This run uses the IHP SG13G2 PDK with a modified .lib file. The gates' delay, capacitance and power values were changed, so the results differ from those of the original IHP SG13G2. The other PDK files (.lef, .gds, wire RC) are unchanged.

## src/rtl/riscv_mem_pkg.sv

```systemverilog
// Shared types and helpers for the unified instruction/data memory port arbiter.
// Latency: none (types, constants and a pure function only).
// Backpressure: n/a.
package riscv_mem_pkg;

  // Arbiter sequencing states
  typedef enum logic [2:0] {
    ST_IDLE  = 3'd0,
    ST_ISSUE = 3'd1,
    ST_WAIT  = 3'd2,
    ST_RESP  = 3'd3,
    ST_ERR   = 3'd4
  } state_t;

  // Which requester owns the current transaction
  typedef enum logic {
    GNT_IF = 1'b0,
    GNT_D  = 1'b1
  } gnt_t;

  // Data access size codes (3 is illegal)
  localparam logic [1:0] SZ_B = 2'd0;
  localparam logic [1:0] SZ_H = 2'd1;
  localparam logic [1:0] SZ_W = 2'd2;

  // An access is misaligned when its byte lane is not a multiple of its size;
  // the illegal size code is folded in so one flag covers every error case.
  function automatic logic misaligned(input logic [1:0] size, input logic [1:0] lane);
    logic mis;
    case (size)
      SZ_B:    mis = 1'b0;
      SZ_H:    mis = lane[0];
      SZ_W:    mis = |lane;
      default: mis = 1'b1;
    endcase
    return mis;
  endfunction

endpackage

```

## src/rtl/mem_lane_gen.sv

```systemverilog
// Byte-lane generator: byte strobes, replicated store data and misalignment flag.
// Latency: purely combinational.
// Backpressure: none; ports: size_i/lane_i/wdata_i in, wstrb_o/wdata_o/misalign_o out.
module mem_lane_gen
  import riscv_mem_pkg::*;
(
  input  logic [1:0]  size_i,
  input  logic [1:0]  lane_i,
  input  logic [31:0] wdata_i,
  output logic [3:0]  wstrb_o,
  output logic [31:0] wdata_o,
  output logic        misalign_o
);

  always_comb begin
    wstrb_o = 4'b0000;
    wdata_o = wdata_i;
    case (size_i)
      SZ_B: begin
        // Replicating the byte into every lane lets the strobe alone pick the target.
        wstrb_o = 4'b0001 << lane_i;
        wdata_o = {4{wdata_i[7:0]}};
      end
      SZ_H: begin
        wstrb_o = lane_i[1] ? 4'b1100 : 4'b0011;
        wdata_o = {2{wdata_i[15:0]}};
      end
      SZ_W: begin
        wstrb_o = 4'b1111;
      end
      default: begin
        wstrb_o = 4'b0000;
      end
    endcase
  end

  assign misalign_o = misaligned(size_i, lane_i);

endmodule

```

## src/rtl/mem_port_arbiter.sv

```systemverilog
// Round-robin arbiter sharing one single-port fixed-latency memory between fetch and load/store.
// Latency: read ack at MEM_LAT+2, write ack at 3, error ack at 2 cycles after the request is seen idle.
// Backpressure: one transaction in flight; waiting requesters are held off via cpu_stall until their ack.
// Ports: if_* fetch side, d_* load/store side, mem_* memory macro side, cpu_stall to the core.
module mem_port_arbiter
  import riscv_mem_pkg::*;
#(
  parameter int ADDR_W  = 32,
  parameter int DATA_W  = 32,
  parameter int MEM_LAT = 2
) (
  input  logic              clk,
  input  logic              rst,
  input  logic              if_req,
  input  logic [ADDR_W-1:0] if_addr,
  output logic              if_ack,
  output logic [DATA_W-1:0] if_rdata,
  input  logic              d_req,
  input  logic              d_we,
  input  logic [1:0]        d_size,
  input  logic [ADDR_W-1:0] d_addr,
  input  logic [DATA_W-1:0] d_wdata,
  output logic              d_ack,
  output logic [DATA_W-1:0] d_rdata,
  output logic              d_err,
  output logic              cpu_stall,
  output logic              mem_en,
  output logic              mem_we,
  output logic [ADDR_W-1:0] mem_addr,
  output logic [DATA_W-1:0] mem_wdata,
  output logic [3:0]        mem_wstrb,
  input  logic [DATA_W-1:0] mem_rdata
);

  localparam logic [3:0] CNT_INIT = 4'(MEM_LAT - 1);

  state_t            state_q, state_d;
  logic [3:0]        cnt_q, cnt_d;
  gnt_t              last_q, last_d;
  gnt_t              gnt_q, gnt_d;
  logic              we_q, we_d;
  logic [ADDR_W-1:0] mem_addr_q, mem_addr_d;
  logic [DATA_W-1:0] mem_wdata_q, mem_wdata_d;
  logic [3:0]        mem_wstrb_q, mem_wstrb_d;
  logic              if_ack_q, if_ack_d;
  logic              d_ack_q, d_ack_d;
  logic              d_err_q, d_err_d;
  logic [DATA_W-1:0] if_rdata_q, if_rdata_d;
  logic [DATA_W-1:0] d_rdata_q, d_rdata_d;

  logic [3:0]        lane_wstrb;
  logic [DATA_W-1:0] lane_wdata;
  logic              lane_mis;
  logic              if_vld, d_vld, pick_d;
  logic              unused_if_lane;

  // Fetches are always word aligned, so the low fetch address bits carry nothing.
  assign unused_if_lane = ^if_addr[1:0];

  mem_lane_gen u_lane (
    .size_i     (d_size),
    .lane_i     (d_addr[1:0]),
    .wdata_i    (d_wdata),
    .wstrb_o    (lane_wstrb),
    .wdata_o    (lane_wdata),
    .misalign_o (lane_mis)
  );

  // A requester still holds req during its own ack cycle; that req is the one
  // just completed, so it must not be granted a second time.
  assign if_vld = if_req & ~if_ack_q;
  assign d_vld  = d_req & ~d_ack_q;
  assign pick_d = d_vld & (~if_vld | (last_q == GNT_IF));

  always_comb begin
    state_d     = state_q;
    cnt_d       = cnt_q;
    last_d      = last_q;
    gnt_d       = gnt_q;
    we_d        = we_q;
    mem_addr_d  = mem_addr_q;
    mem_wdata_d = mem_wdata_q;
    mem_wstrb_d = mem_wstrb_q;
    if_ack_d    = 1'b0;
    d_ack_d     = 1'b0;
    d_err_d     = 1'b0;
    if_rdata_d  = if_rdata_q;
    d_rdata_d   = d_rdata_q;

    case (state_q)
      ST_IDLE: begin
        if (pick_d) begin
          gnt_d = GNT_D;
          if (lane_mis) begin
            state_d = ST_ERR;
          end else begin
            we_d        = d_we;
            mem_addr_d  = {d_addr[ADDR_W-1:2], 2'b00};
            mem_wdata_d = lane_wdata;
            mem_wstrb_d = d_we ? lane_wstrb : 4'b0000;
            state_d     = ST_ISSUE;
          end
        end else if (if_vld) begin
          gnt_d       = GNT_IF;
          we_d        = 1'b0;
          mem_addr_d  = {if_addr[ADDR_W-1:2], 2'b00};
          mem_wdata_d = '0;
          mem_wstrb_d = 4'b0000;
          state_d     = ST_ISSUE;
        end
      end

      ST_ISSUE: begin
        if (we_q) begin
          state_d = ST_RESP;
        end else begin
          cnt_d   = CNT_INIT;
          state_d = (MEM_LAT == 1) ? ST_RESP : ST_WAIT;
        end
      end

      ST_WAIT: begin
        cnt_d = cnt_q - 4'd1;
        if (cnt_q == 4'd1) begin
          state_d = ST_RESP;
        end
      end

      ST_RESP: begin
        // Read data lands exactly in this cycle; stores leave the read registers alone.
        if (!we_q) begin
          if (gnt_q == GNT_IF) begin
            if_rdata_d = mem_rdata;
          end else begin
            d_rdata_d = mem_rdata;
          end
        end
        if (gnt_q == GNT_IF) begin
          if_ack_d = 1'b1;
        end else begin
          d_ack_d = 1'b1;
        end
        last_d  = gnt_q;
        state_d = ST_IDLE;
      end

      ST_ERR: begin
        d_ack_d = 1'b1;
        d_err_d = 1'b1;
        state_d = ST_IDLE;
      end

      default: begin
        state_d = ST_IDLE;
      end
    endcase
  end

  always_ff @(posedge clk or posedge rst) begin
    if (rst) begin
      state_q     <= ST_IDLE;
      cnt_q       <= 4'd0;
      last_q      <= GNT_IF;
      gnt_q       <= GNT_IF;
      we_q        <= 1'b0;
      mem_addr_q  <= '0;
      mem_wdata_q <= '0;
      mem_wstrb_q <= 4'b0000;
      if_ack_q    <= 1'b0;
      d_ack_q     <= 1'b0;
      d_err_q     <= 1'b0;
      if_rdata_q  <= '0;
      d_rdata_q   <= '0;
    end else begin
      state_q     <= state_d;
      cnt_q       <= cnt_d;
      last_q      <= last_d;
      gnt_q       <= gnt_d;
      we_q        <= we_d;
      mem_addr_q  <= mem_addr_d;
      mem_wdata_q <= mem_wdata_d;
      mem_wstrb_q <= mem_wstrb_d;
      if_ack_q    <= if_ack_d;
      d_ack_q     <= d_ack_d;
      d_err_q     <= d_err_d;
      if_rdata_q  <= if_rdata_d;
      d_rdata_q   <= d_rdata_d;
    end
  end

  assign mem_en    = (state_q == ST_ISSUE);
  assign mem_we    = we_q & mem_en;
  assign mem_addr  = mem_addr_q;
  assign mem_wdata = mem_wdata_q;
  assign mem_wstrb = mem_wstrb_q;
  assign if_ack    = if_ack_q;
  assign if_rdata  = if_rdata_q;
  assign d_ack     = d_ack_q;
  assign d_rdata   = d_rdata_q;
  assign d_err     = d_err_q;
  assign cpu_stall = (if_req & ~if_ack_q) | (d_req & ~d_ack_q);

endmodule

```

## config.mk

```make
export PLATFORM = ihp-sg13g2
export DESIGN_NAME = mem_port_arbiter
export DESIGN_NICKNAME = d
export VERILOG_FILES = /design/src/rtl/riscv_mem_pkg.sv /design/src/rtl/mem_lane_gen.sv /design/src/rtl/mem_port_arbiter.sv
export SDC_FILE = /design/constraint.sdc
export NUM_CORES = 1
export LEC_CHECK = 0
export BUFFER_PORTS_ARGS = -buffer_cell sg13g2_buf_2
export CORE_MARGIN = 20
export CORE_UTILIZATION = 35
export CTS_CLUSTER_SIZE = 4
export DETAILED_ROUTE_END_ITERATION = 8
export LIB_FILES = /design/modified/sg13g2_stdcell_typ_1p20V_25C.lib
export PLACE_DENSITY = 0.72
export RECOVER_POWER = 25
export SLEW_MARGIN = 20
export SYNTH_ARGS = -nofsm -noshare
export SYNTH_HDL_FRONTEND = slang
export SYNTH_HIERARCHICAL = 1
export SYNTH_SLANG_ARGS = --single-unit
export TNS_END_PERCENT = 20
```

## constraint.sdc

```tcl
create_clock -name clk -period 4.7 [get_ports clk]
set_clock_uncertainty 0.05 [all_clocks]
set_input_delay 0.705 -clock clk [delete_from_list [all_inputs] [get_ports clk]]
set_output_delay 0.705 -clock clk [all_outputs]
set_load 0.05 [all_outputs]
```

## ihp-sg13g2_excerpts/config.mk

```make
# Some lines of ihp-sg13g2/config.mk
# The design's config.mk overrides what is set with ?=.
export DONT_USE_CELLS += \
sg13g2_lgcp_1 \
sg13g2_sighold \
sg13g2_slgcp_1 \
sg13g2_dfrbp_2
export MIN_ROUTING_LAYER    ?= Metal2
export MAX_ROUTING_LAYER    ?= Metal5
```

## ihp-sg13g2_excerpts/tech.lef

```lef
# Some lines of ihp-sg13g2/lef/sg13g2_tech.lef
LAYER Metal1
  TYPE ROUTING ;
  DIRECTION HORIZONTAL ;
  PITCH 0.42 ;
  WIDTH 0.16 ;
END Metal1
LAYER Metal2
  TYPE ROUTING ;
  DIRECTION VERTICAL ;
  PITCH 0.48 ;
  WIDTH 0.20 ;
END Metal2
LAYER Metal3
  TYPE ROUTING ;
  DIRECTION HORIZONTAL ;
  PITCH 0.42 ;
  WIDTH 0.20 ;
END Metal3
LAYER Metal4
  TYPE ROUTING ;
  DIRECTION VERTICAL ;
  PITCH 0.48 ;
  WIDTH 0.20 ;
END Metal4
LAYER Metal5
  TYPE ROUTING ;
  DIRECTION HORIZONTAL ;
  PITCH 0.42 ;
  WIDTH 0.20 ;
END Metal5
# Some lines of ihp-sg13g2/lef/sg13g2_stdcell.lef
SITE CoreSite
  CLASS CORE ;
  SIZE 0.48 BY 3.78 ;
END CoreSite
```

## ihp-sg13g2_excerpts/setRC.tcl

```tcl
# Some lines of ihp-sg13g2/setRC.tcl
# Resistance in kohm and capacitance in pF, per um of wire. Final timing uses extracted values instead.
set_layer_rc -layer Metal2 -resistance 2.53519E-03 -capacitance 1.69121E-04
set_layer_rc -layer Metal3 -resistance 1.54329E-03 -capacitance 1.82832E-04
set_layer_rc -layer Metal4 -resistance 6.31424E-04 -capacitance 1.66454E-04
set_layer_rc -layer Metal5 -resistance 6.84051E-04 -capacitance 8.57431E-05
set_wire_rc -signal -resistance 2.07259E-03 -capacitance 1.73072E-04
set_wire_rc -clock -resistance 2.48603E-03 -capacitance 1.44812E-04
```

## ihp-sg13g2_excerpts/modified/cells.lib

```liberty
/* Modified .lib (not the original IHP SG13G2 values) */
/* Excerpt of the modified library that the flow read. Cells: for some kinds of gate, the type with
   the most total area after synthesis (run 1). Some cells of the worst setup path after synthesis
   (run 1) are included. Delay tables are given for some arcs of that path, cut to the rows and
   columns near its slews and loads. Where several tables fit an arc's edges, the slowest sets its
   delay; tables that set no delay on this path are left out. The other tables are samples, cut to
   their first index points. Other cells, attributes and tables are omitted. */
/* /design/modified/sg13g2_stdcell_typ_1p20V_25C.lib (modified) */
library (sg13g2_stdcell_typ_1p20V_25C) {
  delay_model : table_lookup;
  capacitive_load_unit (1,pf);
  leakage_power_unit : "1pW";
  time_unit : "1ns";
  voltage_unit : "1V";
  nom_voltage : 1.2;
  power_lut_template (POWER_7x7ds1) {
    variable_1 : input_transition_time;
    variable_2 : total_output_net_capacitance;
  }
  lu_table_template (TIMING_DELAY_7x7ds1) {
    variable_1 : input_net_transition;
    variable_2 : total_output_net_capacitance;
  }
  power_lut_template (passive_POWER_7x1ds1) {
    variable_1 : input_transition_time;
  }
  cell (sg13g2_a21o_1) {
    area : 12.7008;
    cell_leakage_power : 208.951;
    pin (X) {
      direction : "output";
      function : "((A1*A2)+B1)";
      max_capacitance : 0.3;
      timing () {
        related_pin : "B1";
        timing_sense : positive_unate;
        timing_type : combinational;
        when : "(A1 * !A2)";
        cell_rise (TIMING_DELAY_7x7ds1) {
          index_1 ("0.0186, 0.0966");
          index_2 ("0.001, 0.0234");
          values ( \
            "0.0587122, 0.132292", \
            "0.0965129, 0.171825" \
          );
        }
      }
      internal_power () {
        related_pin : "B1";
        rise_power (POWER_7x7ds1) {
          index_1 ("0.0186, 0.0966, 0.174");
          index_2 ("0.001, 0.0234");
          values ( \
            "0.00423743, 0.00451957", \
            "0.00399604, 0.00423549", \
            "0.00400084, 0.00416031" \
          );
        }
      }
    }
    pin (A1) {
      direction : "input";
      capacitance : 0.00364156;
    }
    pin (A2) {
      direction : "input";
      capacitance : 0.00376184;
    }
    pin (B1) {
      direction : "input";
      capacitance : 0.00352638;
    }
  }
  cell (sg13g2_a21oi_1) {
    area : 9.072;
    pin (Y) {
      direction : "output";
      function : "!((A1*A2)+B1)";
      max_capacitance : 0.3;
      timing () {
        related_pin : "A1";
        timing_sense : negative_unate;
        timing_type : combinational;
        cell_fall (TIMING_DELAY_7x7ds1) {
          index_1 ("0.174, 0.3294");
          index_2 ("0.001, 0.0234");
          values ( \
            "0.0964216, 0.236692", \
            "0.124459, 0.301645" \
          );
        }
      }
    }
    pin (A1) {
      direction : "input";
      capacitance : 0.00403865;
    }
    pin (A2) {
      direction : "input";
      capacitance : 0.00408632;
    }
    pin (B1) {
      direction : "input";
      capacitance : 0.00385691;
    }
  }
  cell (sg13g2_and2_1) {
    area : 9.072;
    cell_leakage_power : 257.331;
    pin (X) {
      direction : "output";
      function : "(A*B)";
      max_capacitance : 0.3;
    }
    pin (A) {
      direction : "input";
      capacitance : 0.00254256;
    }
    pin (B) {
      direction : "input";
      capacitance : 0.00253612;
    }
  }
  cell (sg13g2_and3_2) {
    area : 12.7008;
    pin (X) {
      direction : "output";
      function : "(A*B*C)";
      max_capacitance : 0.6;
      timing () {
        related_pin : "C";
        timing_sense : positive_unate;
        timing_type : combinational;
        cell_rise (TIMING_DELAY_7x7ds1) {
          index_1 ("0.0966, 0.174");
          index_2 ("0.001, 0.0468");
          values ( \
            "0.223248, 0.351677", \
            "0.256199, 0.386418" \
          );
        }
      }
    }
    pin (A) {
      direction : "input";
      capacitance : 0.00255446;
    }
    pin (B) {
      direction : "input";
      capacitance : 0.00252396;
    }
    pin (C) {
      direction : "input";
      capacitance : 0.00252784;
    }
  }
  cell (sg13g2_buf_2) {
    area : 9.072;
    pin (X) {
      direction : "output";
      function : "A";
      max_capacitance : 0.6;
      timing () {
        related_pin : "A";
        timing_sense : positive_unate;
        timing_type : combinational;
        cell_rise (TIMING_DELAY_7x7ds1) {
          index_1 ("0.0186, 0.0966");
          index_2 ("0.001, 0.0468");
          values ( \
            "0.0846631, 0.190565", \
            "0.141198, 0.248732" \
          );
        }
      }
    }
    pin (A) {
      direction : "input";
      capacitance : 0.00264545;
    }
  }
  cell (sg13g2_buf_8) {
    area : 23.5872;
    cell_leakage_power : 1004.4;
    pin (X) {
      direction : "output";
      function : "A";
      max_capacitance : 2.4;
    }
    pin (A) {
      direction : "input";
      capacitance : 0.00865144;
    }
  }
  cell (sg13g2_dfrbpq_1) {
    area : 48.9888;
    cell_leakage_power : 740.248;
    pin (Q) {
      direction : "output";
      function : "IQ";
      max_capacitance : 0.3;
      timing () {
        related_pin : "CLK";
        timing_sense : non_unate;
        timing_type : rising_edge;
        cell_rise (TIMING_DELAY_7x7ds1) {
          index_1 ("0.0186, 0.0966, 0.174");
          index_2 ("0.001, 0.0234");
          values ( \
            "0.121923, 0.172814", \
            "0.151229, 0.202568", \
            "0.171251, 0.222495" \
          );
        }
      }
    }
    pin (CLK) {
      direction : "input";
      capacitance : 0.00296356;
      internal_power () {
        rise_power (passive_POWER_7x1ds1) {
          index_1 ("0.0186, 0.0966, 0.174");
          values ( \
            "0.0121515, 0.0117266, 0.0117556" \
          );
        }
      }
    }
    pin (D) {
      direction : "input";
      capacitance : 0.00151899;
    }
    pin (RESET_B) {
      direction : "input";
      capacitance : 0.00544273;
    }
    ff (IQ,IQN) {
      clear : "RESET_B'";
      clocked_on : "CLK";
      next_state : "D";
    }
  }
  cell (sg13g2_inv_1) {
    area : 5.4432;
    cell_leakage_power : 156.878;
    pin (Y) {
      direction : "output";
      function : "!(A)";
      max_capacitance : 0.3;
      timing () {
        related_pin : "A";
        timing_sense : negative_unate;
        timing_type : combinational;
        cell_rise (TIMING_DELAY_7x7ds1) {
          index_1 ("0.0186, 0.0966");
          index_2 ("0.0234, 0.039, 0.0648");
          values ( \
            "0.0993294, 0.14992, 0.233433", \
            "0.149033, 0.20164, 0.285423" \
          );
        }
      }
    }
    pin (A) {
      direction : "input";
      capacitance : 0.00364166;
    }
  }
  cell (sg13g2_mux2_1) {
    area : 18.144;
    cell_leakage_power : 502.532;
    pin (X) {
      direction : "output";
      function : "(!S*A0)+(S*A1)";
      max_capacitance : 0.3;
      timing () {
        related_pin : "A0";
        timing_sense : positive_unate;
        timing_type : combinational;
        cell_rise (TIMING_DELAY_7x7ds1) {
          index_1 ("0.0186, 0.0966, 0.174");
          index_2 ("0.001, 0.0234, 0.039");
          values ( \
            "0.110423, 0.209128, 0.27117", \
            "0.16006, 0.25923, 0.321407", \
            "0.193837, 0.294255, 0.356633" \
          );
        }
      }
      internal_power () {
        related_pin : "S";
        rise_power (POWER_7x7ds1) {
          index_1 ("0.0186, 0.0966");
          index_2 ("0.001, 0.0234");
          values ( \
            "0.00580913, 0.00605272", \
            "0.00575068, 0.00598191" \
          );
        }
      }
    }
    pin (A0) {
      direction : "input";
      capacitance : 0.00316983;
    }
    pin (A1) {
      direction : "input";
      capacitance : 0.00328846;
    }
    pin (S) {
      direction : "input";
      capacitance : 0.00575735;
    }
  }
  cell (sg13g2_nand3_1) {
    area : 9.072;
    cell_leakage_power : 183.96;
    pin (Y) {
      direction : "output";
      function : "!(A*B*C)";
      max_capacitance : 0.3;
      timing () {
        related_pin : "A";
        timing_sense : negative_unate;
        timing_type : combinational;
        cell_rise (TIMING_DELAY_7x7ds1) {
          index_1 ("0.0186, 0.0966");
          index_2 ("0.001, 0.0234");
          values ( \
            "0.0333042, 0.116203", \
            "0.0640825, 0.172078" \
          );
        }
      }
    }
    pin (A) {
      direction : "input";
      capacitance : 0.0037725;
    }
    pin (B) {
      direction : "input";
      capacitance : 0.00394243;
    }
    pin (C) {
      direction : "input";
      capacitance : 0.00390271;
    }
  }
  cell (sg13g2_nor2_1) {
    area : 7.2576;
    cell_leakage_power : 123.556;
    pin (Y) {
      direction : "output";
      function : "!(A+B)";
      max_capacitance : 0.3;
    }
    pin (A) {
      direction : "input";
      capacitance : 0.00398329;
    }
    pin (B) {
      direction : "input";
      capacitance : 0.00382397;
    }
  }
  cell (sg13g2_nor4_1) {
    area : 10.8864;
    pin (Y) {
      direction : "output";
      function : "!(A+B+C+D)";
      max_capacitance : 0.3;
      timing () {
        related_pin : "D";
        timing_sense : negative_unate;
        timing_type : combinational;
        cell_rise (TIMING_DELAY_7x7ds1) {
          index_1 ("0.0186, 0.0966");
          index_2 ("0.001, 0.0234, 0.039");
          values ( \
            "0.0684311, 0.327057, 0.503128", \
            "0.0919108, 0.351514, 0.528408" \
          );
        }
      }
    }
    pin (A) {
      direction : "input";
      capacitance : 0.00391264;
    }
    pin (B) {
      direction : "input";
      capacitance : 0.00393393;
    }
    pin (C) {
      direction : "input";
      capacitance : 0.00389375;
    }
    pin (D) {
      direction : "input";
      capacitance : 0.00371069;
    }
  }
  cell (sg13g2_o21ai_1) {
    area : 9.072;
    cell_leakage_power : 159.566;
    pin (Y) {
      direction : "output";
      function : "!((A1+A2)*B1)";
      max_capacitance : 0.3;
      timing () {
        related_pin : "A1";
        timing_sense : negative_unate;
        timing_type : combinational;
        cell_rise (TIMING_DELAY_7x7ds1) {
          index_1 ("0.0186, 0.0966, 0.174");
          index_2 ("0.001, 0.0234");
          values ( \
            "0.0534732, 0.178902", \
            "0.0762786, 0.204826", \
            "0.0911072, 0.227012" \
          );
        }
      }
    }
    pin (A1) {
      direction : "input";
      capacitance : 0.00310183;
    }
    pin (A2) {
      direction : "input";
      capacitance : 0.00307335;
    }
    pin (B1) {
      direction : "input";
      capacitance : 0.00295286;
    }
  }
  cell (sg13g2_or3_1) {
    area : 12.7008;
    cell_leakage_power : 169.473;
    pin (X) {
      direction : "output";
      function : "(A+B+C)";
      max_capacitance : 0.3;
      timing () {
        related_pin : "A";
        timing_sense : positive_unate;
        timing_type : combinational;
        cell_rise (TIMING_DELAY_7x7ds1) {
          index_1 ("0.0186, 0.0966");
          index_2 ("0.001, 0.0234");
          values ( \
            "0.0690753, 0.141451", \
            "0.112823, 0.18562" \
          );
        }
      }
    }
    pin (A) {
      direction : "input";
      capacitance : 0.00282771;
    }
    pin (B) {
      direction : "input";
      capacitance : 0.00275512;
    }
    pin (C) {
      direction : "input";
      capacitance : 0.00261936;
    }
  }
  cell (sg13g2_tielo) {
    area : 7.2576;
    cell_leakage_power : 112.804;
    pin (L_LO) {
      direction : "output";
      function : "0";
    }
  }
  cell (sg13g2_xnor2_1) {
    area : 14.5152;
    cell_leakage_power : 436.278;
    pin (Y) {
      direction : "output";
      function : "!(A^B)";
      max_capacitance : 0.3;
      timing () {
        related_pin : "A";
        timing_sense : non_unate;
        timing_type : combinational;
        cell_rise (TIMING_DELAY_7x7ds1) {
          index_1 ("0.0186, 0.0966");
          index_2 ("0.001, 0.0234, 0.039");
          values ( \
            "0.0734347, 0.25166, 0.373068", \
            "0.110616, 0.295087, 0.416987" \
          );
        }
      }
    }
    pin (A) {
      direction : "input";
      capacitance : 0.00702724;
    }
    pin (B) {
      direction : "input";
      capacitance : 0.00636039;
    }
  }
}
```

(results with the modified .lib)
; ---- Yosys cells after proc, flatten, opt, wreduce, memory -nomap -nowiden
; Cells that the tools add are included.
[op_classes]
addsub = 1
multipliers = 0
div = 0
order_cmp = 0
eq_ne = 11
n_shift = 1
muxes = 31
n_bitwise = 12
n_reduce_logical = 11
[op_table]
columns = operator, count
row1 = two-way mux 32 bit, 6
row2 = case mux 32 bit (2 select lines), 1
row3 = two-way mux 4 bit, 6
row4 = two-way mux 3 bit, 4
row5 = case mux 4 bit (3 select lines), 1
row6 = two-way mux 1 bit, 9
row7 = case mux 3 bit (3 select lines), 1
row8 = AND reduction 3 bit, 3
row9 = case mux 4 bit (2 select lines), 1
row10 = "equality test 3 x 2 -> 1 bit, second input constant", 2
row11 = "!= test 2 bit, second input constant", 3
row12 = NOT 1 bit, 6
row13 = AND reduction 2 bit, 3
row14 = bitwise AND 1 bit, 4
row15 = "equality test 4 x 1 -> 1 bit, second input constant", 1
row16 = nonzero test 2 bit, 2
row17 = "<< shifter 1 x 2 -> 4 bit, first input constant", 1
row18 = "subtractor 4 x 1 -> 4 bit, second input constant", 1
row19 = "equality test 3 x 1 -> 1 bit, second input constant", 1
row20 = "equality test 3 bit, second input constant", 1
row21 = logical NOT 3 bit, 1
row22 = "!= test 3 bit, second input constant", 1
row23 = case mux 1 bit (3 select lines), 1
row24 = "equality test 2 x 1 -> 1 bit, second input constant", 1
row25 = other kinds (5), 6
[totals]
regBits = 145
latchBits = 0
ramBits = 0
rom_bits = 0
inputBits = 135
out_inout_bits = 138
mem_count = 0

; ---- Depth between registers and ports, before layout
; Gate-level depths: netlist (run 1).
[depth]
depth_word = 7
depth_mapped = 11
ltp_nobuf = 6

; ---- By module
; Netlist (run 1), hierarchy kept.
[modules_own_cells]
columns = mod, instances, cells_each, area_each_um2
row1 = mem_port_arbiter, 1, 535, 11456.8
row2 = mem_lane_gen, 1, 78, 896.3

; ---- Least setup slack after synthesis (run 1)
; OpenSTA, ideal clock, no wires.
[synth_timing]
path_kind = input-to-reg
from = input d_size[0]
to = register mem_wdata_q[10], in the netlist mem_wdata[10]
arrival_time_ns = 2.103
t_required_ns = 4.557
path_slack_ns = 2.455
stages = 10
path_buffers = 4
path_cell_list = buf_8 -> inv_1 -> a21oi_1 -> buf_1 -> nor4_1 -> and3_2 -> buf_8 -> buf_2 -> and2_1 -> a21o_1
[synth_between]
elab_chain_cells = 4
[synth_rtl]
columns = element, line_no
row1 = from (decl), mem_port_arbiter.sv:20  ; input logic [1:0] d_size,
row2 = "equality test 2 bit, or another cell as far along", riscv_mem_pkg.sv:30  ; case (size)
row3 = case mux 1 bit (3 select lines) (*), riscv_mem_pkg.sv:30
row4 = net lane_mis, mem_port_arbiter.sv:53  ; logic lane_mis;
row5 = != test 2 bit (no source line) (*), n/a
row6 = AND reduction 3 bit (no source line) (*), n/a
row7 = to (signal assigned), mem_port_arbiter.sv:181  ; mem_wdata_q <= mem_wdata_d;
row8 = to (decl), mem_port_arbiter.sv:43  ; logic [DATA_W-1:0] mem_wdata_q, mem_wdata_d;
; Mark *: on every way through the listed nets, which the timed path passes. The rest lies on a longest branch. The select of a mux whose other input is x is not followed.
; A chain may end at the register's enable or synchronous reset.

; ---- Worst setup path after layout (run 1)
[layout_timing]
from = input d_size[1]
to = register mem_addr_q[27], in the netlist mem_addr[27]
[layout_between]
elab_chain_cells = 4
[layout_rtl]
columns = element, line_no
row1 = "equality test 2 bit, or another cell as far along", riscv_mem_pkg.sv:30
row2 = case mux 1 bit (3 select lines) (*), riscv_mem_pkg.sv:30
row3 = net lane_mis, mem_port_arbiter.sv:53
row4 = != test 2 bit (no source line) (*), n/a
row5 = AND reduction 3 bit (no source line) (*), n/a
row6 = to (signal assigned), mem_port_arbiter.sv:180  ; mem_addr_q <= mem_addr_d;
row7 = to (decl), mem_port_arbiter.sv:42  ; logic [ADDR_W-1:0] mem_addr_q, mem_addr_d;
; Mark *: on every way through the listed nets, which the timed path passes. The rest lies on a longest branch.

; ---- The excerpt's cells in the synthesized netlist (run 1)
[synth_cells_by_type]
columns = cell_type, count, area_um2
row1 = dfrbpq_1, 143, 7005.4
row2 = mux2_1, 81, 1469.7
row3 = a21o_1, 38, 482.6
row4 = and2_1, 44, 399.2
row5 = o21ai_1, 41, 372.0
row6 = buf_8, 13, 306.6
row7 = nand3_1, 32, 290.3
row8 = nor2_1, 38, 275.8
row9 = inv_1, 39, 212.3
row10 = a21oi_1, 20, 181.4
row11 = buf_2, 10, 90.7
row12 = and3_2, 2, 25.4
row13 = xnor2_1, 1, 14.5
row14 = or3_1, 1, 12.7
row15 = nor4_1, 1, 10.9
row16 = tielo, 1, 7.3
row17 = other types (19), 108, 1196.4
row18 = all cells, 613, 12353.1

; ---- Slew, load and delay along the worst setup path after synthesis (run 1)
; OpenSTA, ideal clock, no wires.
[synth_launch]
path_kind = input-to-reg
input_arrival_ns = 0.7050
[synth_arcs]
columns = cell_type, pins, edge_in_out, in_slew_ns, fanout, output_load_pF, cell_delay_ns
row1 = buf_8, A -> X, fall -> fall, 0.0000, 7, 0.0304, 0.0974
row2 = inv_1, A -> Y, fall -> rise, 0.0397, 9, 0.0360, 0.1541
row3 = a21oi_1, A1 -> Y, rise -> fall, 0.1789, 1, 0.0023, 0.1052
row4 = buf_1, A -> X, fall -> fall, 0.0689, 5, 0.0129, 0.1566
row5 = nor4_1, D -> Y, fall -> rise, 0.0758, 1, 0.0026, 0.1040
row6 = and3_2, C -> X, rise -> rise, 0.1076, 1, 0.0088, 0.2498
row7 = buf_8, A -> X, rise -> rise, 0.0690, 10, 0.0286, 0.1377
row8 = buf_2, A -> X, rise -> rise, 0.0451, 10, 0.0259, 0.1618
row9 = and2_1, B -> X, rise -> rise, 0.0967, 1, 0.0036, 0.1583
row10 = a21o_1, B1 -> X, rise -> rise, 0.0439, 1, 0.0015, 0.0727
[synth_path_end]
arrival_time_ns = 2.1026
t_required_ns = 4.5572
path_slack_ns = 2.4546

(results with the modified .lib)
==> results of run 1 <==
==> where the power goes <==
group | switching [mW] | internal, mW | total, mW
clock | 0.449 | 0.786 | 1.24
sequential | 0.207 | 2.65 | 2.86
combinational | 1.46 | 0.490 | 1.95
total | 2.11 | 3.93 | 6.05
==> placed cells by master (no fill, tap or decap), types with 30 or more instances in the layout <==
master	netlist	layout
a21o_1	38	38
buf_8	13	33
buf_1	28	82
and2_1	44	44
mux2_1	81	81
inv_1	39	39
dfrbpq_1	143	143
nor2_1	38	39
nand3_1	32	32
a22oi_1	30	30
buf_2	10	283
o21ai_1	41	41
==> cells by family (layout without fill, tap and decap cells) <==
kind of cell           count (synthesis)  after routing  share of synthesized area (%)
AO/OA/AOI/OAI                        134            134                           11.6
XOR/XNOR                               1              1                          0.118
buffers and inverters                 98            453                           8.52
flip-flops                           143            143                           56.7
multiplexers                          81             81                           11.9
other                                  1              2                         0.0588
AND/OR/NAND/NOR                      155            155                           11.1
==> state kept, by name, indices dropped and copies added, names as in the netlist, 3 cells and up <==
name	count
d_rdata	32
if_rdata	32
mem_wdata	32
mem_addr	30
cnt_q	4
mem_wstrb	4
state_q	3
==> worst max-delay path by stage <==
stage                               to  slack, ps  depth (start not counted)
final                     mem_addr[27]       1790                         10
after global routing      mem_addr[27]       1540                         10
after CTS                 mem_addr[22]       1770                         10
after detailed placement  mem_addr[27]       1160                         10
after global placement    mem_addr[21]       1240                         10
after floorplan               cnt_q[0]        850                          1
==> routing by layer <==
layer   up-vias  track usage, %
Metal2     2489            16.9
Metal3       66            13.3
Metal4        2          0.0509
Metal1     2921               -
Metal5        -               0
==> worst register-to-register path: cells and delay by family (launching register included) <==
family,cells,stage delay (ps)
simple gates,3,870
buf+inv,3,1010
mux,1,330
flops,1,140
==> cell type report <==
cell class	count	area (um2)	share of cell area, %
clock buffers	64	1640	10.1
inverters	39	212	1.31
multi-input cells	371	4270	26.4
flip-flops and latches	143	7010	43.3
tie cells	2	14.5	0.0897
repair buffers	350	3030	18.7
==> metrics, run 1 <==
worst-case setup slack after placement between 1000 and 1500 ps; maximum fanout along the worst path 8; worst hold slack 201 ps; crit path capture type flop; register area share after synthesis 56.7%; number of instances in the synthesized netlist roughly 610; CP bufs+invs 5; power density over the cells approximately 370 nW/um2; boundary pin count ~270; Total Negative Setup Slacks 0 ps; iteration count of the initial detailed-routing pass 4; Leakage Power 2330 nW; portion of the clock cycle consumed by the worst path in the final layout between 60% and 70%; most numerous cell types in the synthesized netlist dfrbpq_1 (143), mux2_1 (81), and2_1 (44); Reg-to-Reg Start state_q[2]; number of DRC markers after the initial detailed-route iteration approximately 290; remaining max-slew budget at the tightest pin roughly 78%; startpoint types primary input; fill cell total of the finished layout 1,948; hold depth 1; clock tree buffer depth 3; Clock Sinks roughly 140; Max Cap Viol 0; most frequent cell on the critical path buf_1; final worst path period need roughly 2900 ps; final cell count without fillers slightly below 1k; area enclosed by the die boundary between 50,000 and 60,000 um2; end of the worst hold path if_ack; wire length the detailed router placed on Metal2 roughly 15,000 um; maximum vdd ir drop approximately 3.4 mV; status finished, violations left; number of buffers added by the clock tree synthesis step between 40 and 50; worst min-delay path category reg -> reg; register-to-register setup slack approximately 2200 ps; Post-synth top flop dfrbpq_1; core utilization of the finished layout between 40% and 50%; count of final hold-check violations 0; Vias per Instance between 5 and 6; R2R depth 7; number of global-route vias before repair between 5k and 6k; placed inst area approximately 15,000 um2; Net count, final between 1k and 1.5k; ratio of cells with drive above 1 in the final layout 34.9%; post-synthesis register bit count 143; global-route usage over all layers ~7.5%; class of the most critical setup path in -> reg; buffers added on ports between 200 and 300; clock tree from TritonCTS done; Final HPWL DP ~24,000 um; area of the mapped netlist ~12,000 um2; count of vias placed by the detailed router approximately 5.5k; postcts setup bufs 0; buffer cell driving the clock tree root buf_8; quantity of hold-fixing buffers added after cts 0; Total Wirelength about 30,000 um; Rows 48; count of final max-slew check failures 0; number of diodes 0; clock-pin slew on the worst setup and hold paths 40 ps; post-synthesis cell type count 35; die width 228 um; initial antenna violation count 0; final total power a little over 6 mW; Cell Chain, Critical Path buf_2 -> buf_1 -> o21ai_1 -> a21oi_1 -> and3_2 -> nand2b_2 -> buf_1 -> buf_1 -> buf_1 -> a22oi_1; Metal3 wire length about 15,000 um; Clock H-tree levels 5; core outline area 34,100 um2; Well Taps 0; final-report setup violation count 0; setup repair after global routing missed its margin no; drt drc 0; Layout Area Growth over Synthesis 30.9%; total instance count after detailed placement roughly 910; initial cell density of the core 36.3%; dominant cell by count in the synthesized netlist dfrbpq_1; per-instance average area after synthesis between 20 and 25 um2; transition time at the pin with the least slew margin 554 ps; largest cells by area after synthesis dfrbpq_1 (57%), mux2_1 (12%), a21o_1 (3.9%), and2_1 (3.2%), o21ai_1 (3.0%); CP top delay family buffers and inverters; arrival time at the worst endpoint between 3000 and 4000 ps; standard cell with the maximum stage delay on the critical path a21oi_1; pins over their fanout limit 1; highest routing layer actually used Metal5; Post-CTS Resized 0; delay of the slowest cell on the worst path around 420 ps; hold wc startpoint gnt_q; Die Y approximately 230 um; first-pass GRT wire length about 43,000 um; average routed wire per standard cell a little over 30 um; pin count of the biggest net entering global routing 17; final design area excluding fillers approximately 16,000 um2; capture instance of the worst register-to-register path d_rdata[5]; Yosys warnings 4; Fmax 0.344 GHz; total Metal4 wirelength after detailed routing approximately 370 um; area fraction of the dominant cell type after synthesis 56.7%; required time worst endpoint slightly above 5000 ps; violated checks fanout limit; Placer Congestion about 0.58; Final ANT Viol Nets 0; min setup slack post-route about 1800 ps; largest area contributor in the netlist dfrbpq_1; Clk Latency, worst-skew pair about 600 ps; launching instance or port of the critical path d_size[1]; final global-route overflow total 0
Power figures use the tool's default switching activity.
==> run 2: changes to the inputs <==
Settings changed: ABC_AREA from default to 1, PLACE_DENSITY 0.72 to 0.71.
Clock period 4.7 ns to 3 ns, I/O delays scaled along.
(results with the modified .lib)
==> run 2 against run 1 <==
The run still ends with fanout limit unresolved. Power grew 62%. Worst hold slack lost 160 ps. Die area grew 5.9%. Cell count grew 32%. Count of clock-buffer cells in the layout is the same. Non-clock buffer count grew 64. Sequential share of layout area shrank 3.7 points. Critical path depth shrank 5. Combinational power grew 70%. Synthesized cell count grew 41%. Final area grew 9.5%.
==> metrics, run 2 <==
status finished, violations left; violated checks fanout limit; pins over their fanout limit 1 (unchanged); buffers added on ports 268 (unchanged); area enclosed by the die boundary 55,000 um2 (+5.9%); area fraction of the dominant cell type after synthesis 52.9% (-3.8 points); drt drc 0 (unchanged); Total Negative Setup Slacks 0 ps (unchanged); Post-synth top flop dfrbpq_1; total Metal4 wirelength after detailed routing 975 um (+170%); average routed wire per standard cell 27.7 um (-10%); number of instances in the synthesized netlist 864 (+41%); largest cells by area after synthesis dfrbpq_1 (53%), o21ai_1 (21%), inv_1 (6.9%), nand2_1 (5.3%), buf_8 (3.9%); Well Taps 0 (unchanged); wire length the detailed router placed on Metal2 17,500 um (+19%); largest area contributor in the netlist dfrbpq_1; fraction of the mapped netlist area in compound gates 21.3% (+9.7 points); clock tree buffer depth 3 (unchanged); maximum vdd ir drop 6.55 mV (+92%); per-instance average area after synthesis 15.3 um2 (-24%); simple-gate area share of the yosys netlist 10.5% (-0.59 points); die width 235 um (+2.9%); portion of the clock cycle consumed by the worst path in the final layout 71.5%; power density over the cells 553 nW/um2 (+48%); area of the mapped netlist 13,200 um2 (+7.2%); crit path capture type primary output; most common cell after layout, fill and taps aside o21ai_1; arrival time at the worst endpoint 1650 ps (-1690 ps); worst-case setup slack after placement 563 ps (-596 ps); class of the most critical setup path reg -> out; Net count, final 1,397 (+28%); count of final hold-check violations 0 (unchanged); iteration count of the initial detailed-routing pass 4 (unchanged); setup repair after global routing missed its margin no; Leakage Power 2460 nW (+5.9%); final worst path period need 2150 ps; number of DRC markers after the initial detailed-route iteration 403 (+40%); buffer cell driving the clock tree root buf_8; post-synthesis register bit count 143 (unchanged); number of buffers added by the clock tree synthesis step 49 (unchanged); portion of netlist area occupied by mux cells 0% (-12 points); Placer Congestion 0.612 (+5.4%); ratio of cells with drive above 1 in the final layout 26.9% (-8.0 points); startpoint types flop; clock-pin slew on the worst setup and hold paths 40 ps (about the same); number of global-route vias before repair 7,204 (+21%); post-synthesis cell type count 20 (-43%); Final HPWL DP 27,100 um (+11%); Layout Area Growth over Synthesis 33.7%; Vias per Instance 5.54 (-2.0%); count of final max-slew check failures 0 (unchanged); pin count of the biggest net entering global routing 17 (unchanged); initial antenna violation count 0 (unchanged); hold depth 3 (+2); Post-CTS Resized 0 (unchanged); global-route usage over all layers 8.38% (+0.89 points); final global-route overflow total 0 (unchanged); Total Wirelength 35,300 um (+18%); Clock H-tree levels 5 (unchanged); worst min-delay path category in -> reg; Final ANT Viol Nets 0 (unchanged); initial cell density of the core 36.1% (-0.15 points); commonest cells after routing, fill and taps aside o21ai_1 (300), buf_2 (286), inv_1 (169); Max Cap Viol 0 (unchanged); min setup slack post-route 854 ps (-938 ps); transition time at the pin with the least slew margin 390 ps (-163 ps); core outline area 36,700 um2 (+7.6%); Fmax approximately 0.47 GHz; maximum fanout along the worst path 4 (-4); dominant cell by count in the synthesized netlist o21ai_1; register area share after synthesis 52.9% (-3.8 points); Seq. cell area 7010 um2 (unchanged); first-pass GRT wire length 52,400 um (+20%); postcts setup bufs 0 (unchanged); dominant combinational cell family by area after synthesis compound AO/OA/AOI/OAI gates; clock tree from TritonCTS done; number of diodes 0 (unchanged); required time worst endpoint 2500 ps (-2630 ps); Rows 50 (+4.2%); boundary pin count 273 (unchanged); final-report setup violation count 0 (unchanged); Clk Latency, worst-skew pair 600 ps (about the same); Die Y 235 um (+2.9%); Yosys warnings 4 (unchanged); Metal3 wire length 16,800 um (+14%); xor-xnor portion of the synthesized cell area 0% (-0.12 points); most numerous cell types in the synthesized netlist o21ai_1 (300), inv_1 (169), dfrbpq_1 (143); R2R depth 9 (+2); core utilization of the finished layout 48.3% (+0.81 points); footprint of the multi-input gates 4210 um2 (-1.6%); Clock Sinks 143 (unchanged); count of vias placed by the detailed router 7,067 (+29%); remaining max-slew budget at the tightest pin 84.4% (+6.5 points); fill cell total of the finished layout 2,096 (+7.6%)
[run 2: layer usage]
layer	share of wire, %	track usage [%]	vias to the layer above
Metal5	0	0	-
Metal2	50	19.8	3261
Metal3	48	14.1	149
Metal4	2.8	0.160	0
Metal1	-	-	3657
[run 2: final timing paths]
kind	from	slack (ps)	end
worst max-delay path	state_q[0]	850	mem_we
worst min-delay path	d_addr[29]	40	mem_addr[29]
worst max register to register	if_ack	880	mem_wdata[5]
worst min register to register	mem_wstrb[3]	170	mem_wstrb[3]
max in group asynchronous	rst	1710	mem_wdata[25]
min in group asynchronous	rst	620	d_rdata[23]
[run 2: critical path, cell delays in order, from the launching register on]
cell and delay (ps):
dfrbpq_1 190, inv_1 80, nor3_1 220, inv_1 110
nor2_1 150, buf_2 290
[run 2: per-stage QoR]
stage	area, um2	std cells	hold WS, ps	power [mW]
after CTS	17700	1274	1.55	9.79
after global routing	17700	1275	6.98	10.2
after floorplan	13300	865	199	6.90
after detailed placement	15400	1167	166	7.81
final	17700	1275	37.8	9.80
after global placement	15400	1167	164	7.73
[run 2: where the power goes]
group | internal [mW] | switching (mW)
Clock | 1.23 | 0.724
Combinational | 0.776 | 2.55
Sequential | 4.18 | 0.339
[run 2: area by class of cell]
cell class | instances | area share, %
multi-input combinational | 483 | 23.8
timing repair buffer | 414 | 22.1
sequential | 143 | 39.6
inverter | 169 | 5.20
clock buffer | 64 | 9.26
tie | 2 | 0.0820
[run 2: kinds of logic (layout without fill, tap and decap cells)]
family	after synthesis	after routing
AOI/OAI and AO/OA	311	311
and+or+nand+nor	172	172
DFF	143	143
buffers and inverters	237	647
other	1	2
[run 2: timing repair]
item                                    in CTS  in global routing
hold endpoints to repair                    71                  1
hold buffers                                43                  1
endpoints found under the setup margin       0                  0
==> run 3: changes to the inputs <==
Clock period 3 ns to 2.2 ns, I/O delays scaled along.
(results with the modified .lib)
==> run 3 against run 2 <==
Highest routed layer is now Metal5. Largest cell class unchanged. Combinational power is 42% higher. Wire length is 7.7% higher. Largest power group unchanged. Sequential share of layout area down 2.5 points. The run still ends with fanout limit unresolved. Register-to-register slack worse by 710 ps.
==> metrics, run 3 (synthesis gave the netlist of run 2 again) <==
number of global-route vias before repair 7,614 (+5.7%); pin count of the biggest net entering global routing 17 (unchanged); clock-pin slew on the worst setup and hold paths 40 ps (about the same); number of DRC markers after the initial detailed-route iteration 453 (+12%); remaining max-slew budget at the tightest pin 84.2% (-0.19 points); clock tree buffer depth 3 (unchanged); arrival time at the worst endpoint 2470 ps (+820 ps); Layout Area Growth over Synthesis 42.8%; pins over their fanout limit 1 (unchanged); Final HPWL DP 27,300 um (+1.0%); boundary pin count 273 (unchanged); fill cell total of the finished layout 2,015 (-3.9%); Max Cap Viol 0 (unchanged); Total Wirelength 38,000 um (+7.7%); count of final hold-check violations 0 (unchanged); number of buffers added by the clock tree synthesis step 49 (unchanged); clock tree from TritonCTS done; Net count, final 1,471 (+5.3%); Die Y 235 um (unchanged); Well Taps 0 (unchanged); Clk Latency, worst-skew pair 590 ps (about the same); drt drc 0 (unchanged); die width 235 um (unchanged); Vias per Instance 5.56 (+0.25%); final global-route overflow total 0 (unchanged); Final ANT Viol Nets 0 (unchanged); Clock H-tree levels 5 (unchanged); count of final max-slew check failures 0 (unchanged); postcts setup bufs 0 (unchanged); average routed wire per standard cell 28.2 um (+1.8%); R2R depth 8 (-1); power density over the cells 714 nW/um2 (+29%); maximum vdd ir drop 9.15 mV (+40%); status finished, violations left; core utilization of the finished layout 51.6% (+3.3 points); number of diodes 0 (unchanged); most common cell after layout, fill and taps aside o21ai_1; iteration count of the initial detailed-routing pass 4 (unchanged); Total Negative Setup Slacks 0 ps (unchanged); commonest cells after routing, fill and taps aside o21ai_1 (300), buf_2 (289), inv_1 (169); maximum fanout along the worst path 8 (+4); portion of the clock cycle consumed by the worst path in the final layout 92.1%; setup repair after global routing missed its margin no; hold depth 6 (+3); initial antenna violation count 0 (unchanged); worst hold slack 52.3 ps (+14.5 ps); min setup slack post-route 173 ps (-682 ps); initial cell density of the core 36.1% (unchanged); Fmax ~0.49 GHz; core outline area 36,700 um2 (unchanged); worst min-delay path category in -> reg; crit path capture type flop; class of the most critical setup path reg -> reg; count of vias placed by the detailed router 7,496 (+6.1%); Rows 50 (unchanged); worst-case setup slack after placement 240 ps (-323 ps); total instance count after detailed placement 1,183 (+1.4%); area enclosed by the die boundary 55,000 um2 (unchanged); transition time at the pin with the least slew margin 395 ps (+4.70 ps); Placer Congestion 0.611 (about the same); final cell count without fillers 1,349 (+5.8%); startpoint types flop; global-route usage over all layers 9.09% (+0.72 points); Clock Sinks 143 (unchanged); final-report setup violation count 0 (unchanged); Leakage Power 2350 nW (-4.6%); buffers added on ports 268 (unchanged); violated checks fanout limit; buffer cell driving the clock tree root buf_8; final worst path period need approximately 2000 ps; ratio of cells with drive above 1 in the final layout 26.3% (-0.59 points); first-pass GRT wire length 56,600 um (+8.1%); required time worst endpoint 2640 ps (+140 ps)
## run 3: repair_timing
item,CTS,global route
hold endpoints to repair,104,0
endpoints found under the setup margin,0,5
gates resized for setup,0,1
hold buffers,102,0
## run 3: metrics by stage
| stage | total power [mW] | cell area [um2] |
|---|---|---|
| 3_3_place_gp | 10.6 | 15600 |
| 5_1_grt | 14.1 | 18900 |
| 6_report | 13.5 | 18900 |
| 2_1_floorplan | 9.40 | 13300 |
| 3_5_place_dp | 10.7 | 15600 |
| 4_1_cts | 13.5 | 18900 |
## run 3: cell type report
type	instances	area (um2)	share of cell area (%)
timing repair buffer	488	5110	27.0
inverter	169	920	4.87
multi-input combinational	483	4220	22.3
tie	2	14.5	0.0768
sequential	143	7010	37.1
clock buffer	64	1640	8.67
## run 3: power breakdown
group          switching [mW]  total (mW)  internal, mW
clock network           0.963        2.64          1.68
logic                    3.53        4.70          1.17
registers               0.467        6.16          5.70
total                    4.96        13.5          8.55
## run 3: layer usage
| metal | share of wire (%) | wire length, um | global-route usage, % | vias up |
|---|---|---|---|---|
| Metal3 | 45 | 17200 | 14.3 | 306 |
| Metal1 | - | - | - | 3808 |
| Metal4 | 5.8 | 2220 | 1.09 | 2 |
| Metal5 | 0.0053 | 2 | 0 | - |
| Metal2 | 49 | 18600 | 21.9 | 3380 |
## run 3: final timing paths
check | from | to | slack (ps)
max | if_ack | mem_addr[10] | 170
min | d_wdata[20] | mem_wdata[20] | 50
max reg2reg | if_ack | mem_addr[10] | 170
min reg2reg | mem_addr[2] | mem_addr[2] | 170
max in group asynchronous | rst | mem_wdata[24] | 870
min in group asynchronous | rst | mem_addr[13] | 190
## run 3: worst max-delay path, stage by stage, from the launching register on
cell	delay, ps
dfrbpq_1	160
inv_1	60
nand2_2	90
o21ai_1	290
buf_2	350
buf_1	200
o21ai_1	60
dlygate4sd3_1	580
o21ai_1	70
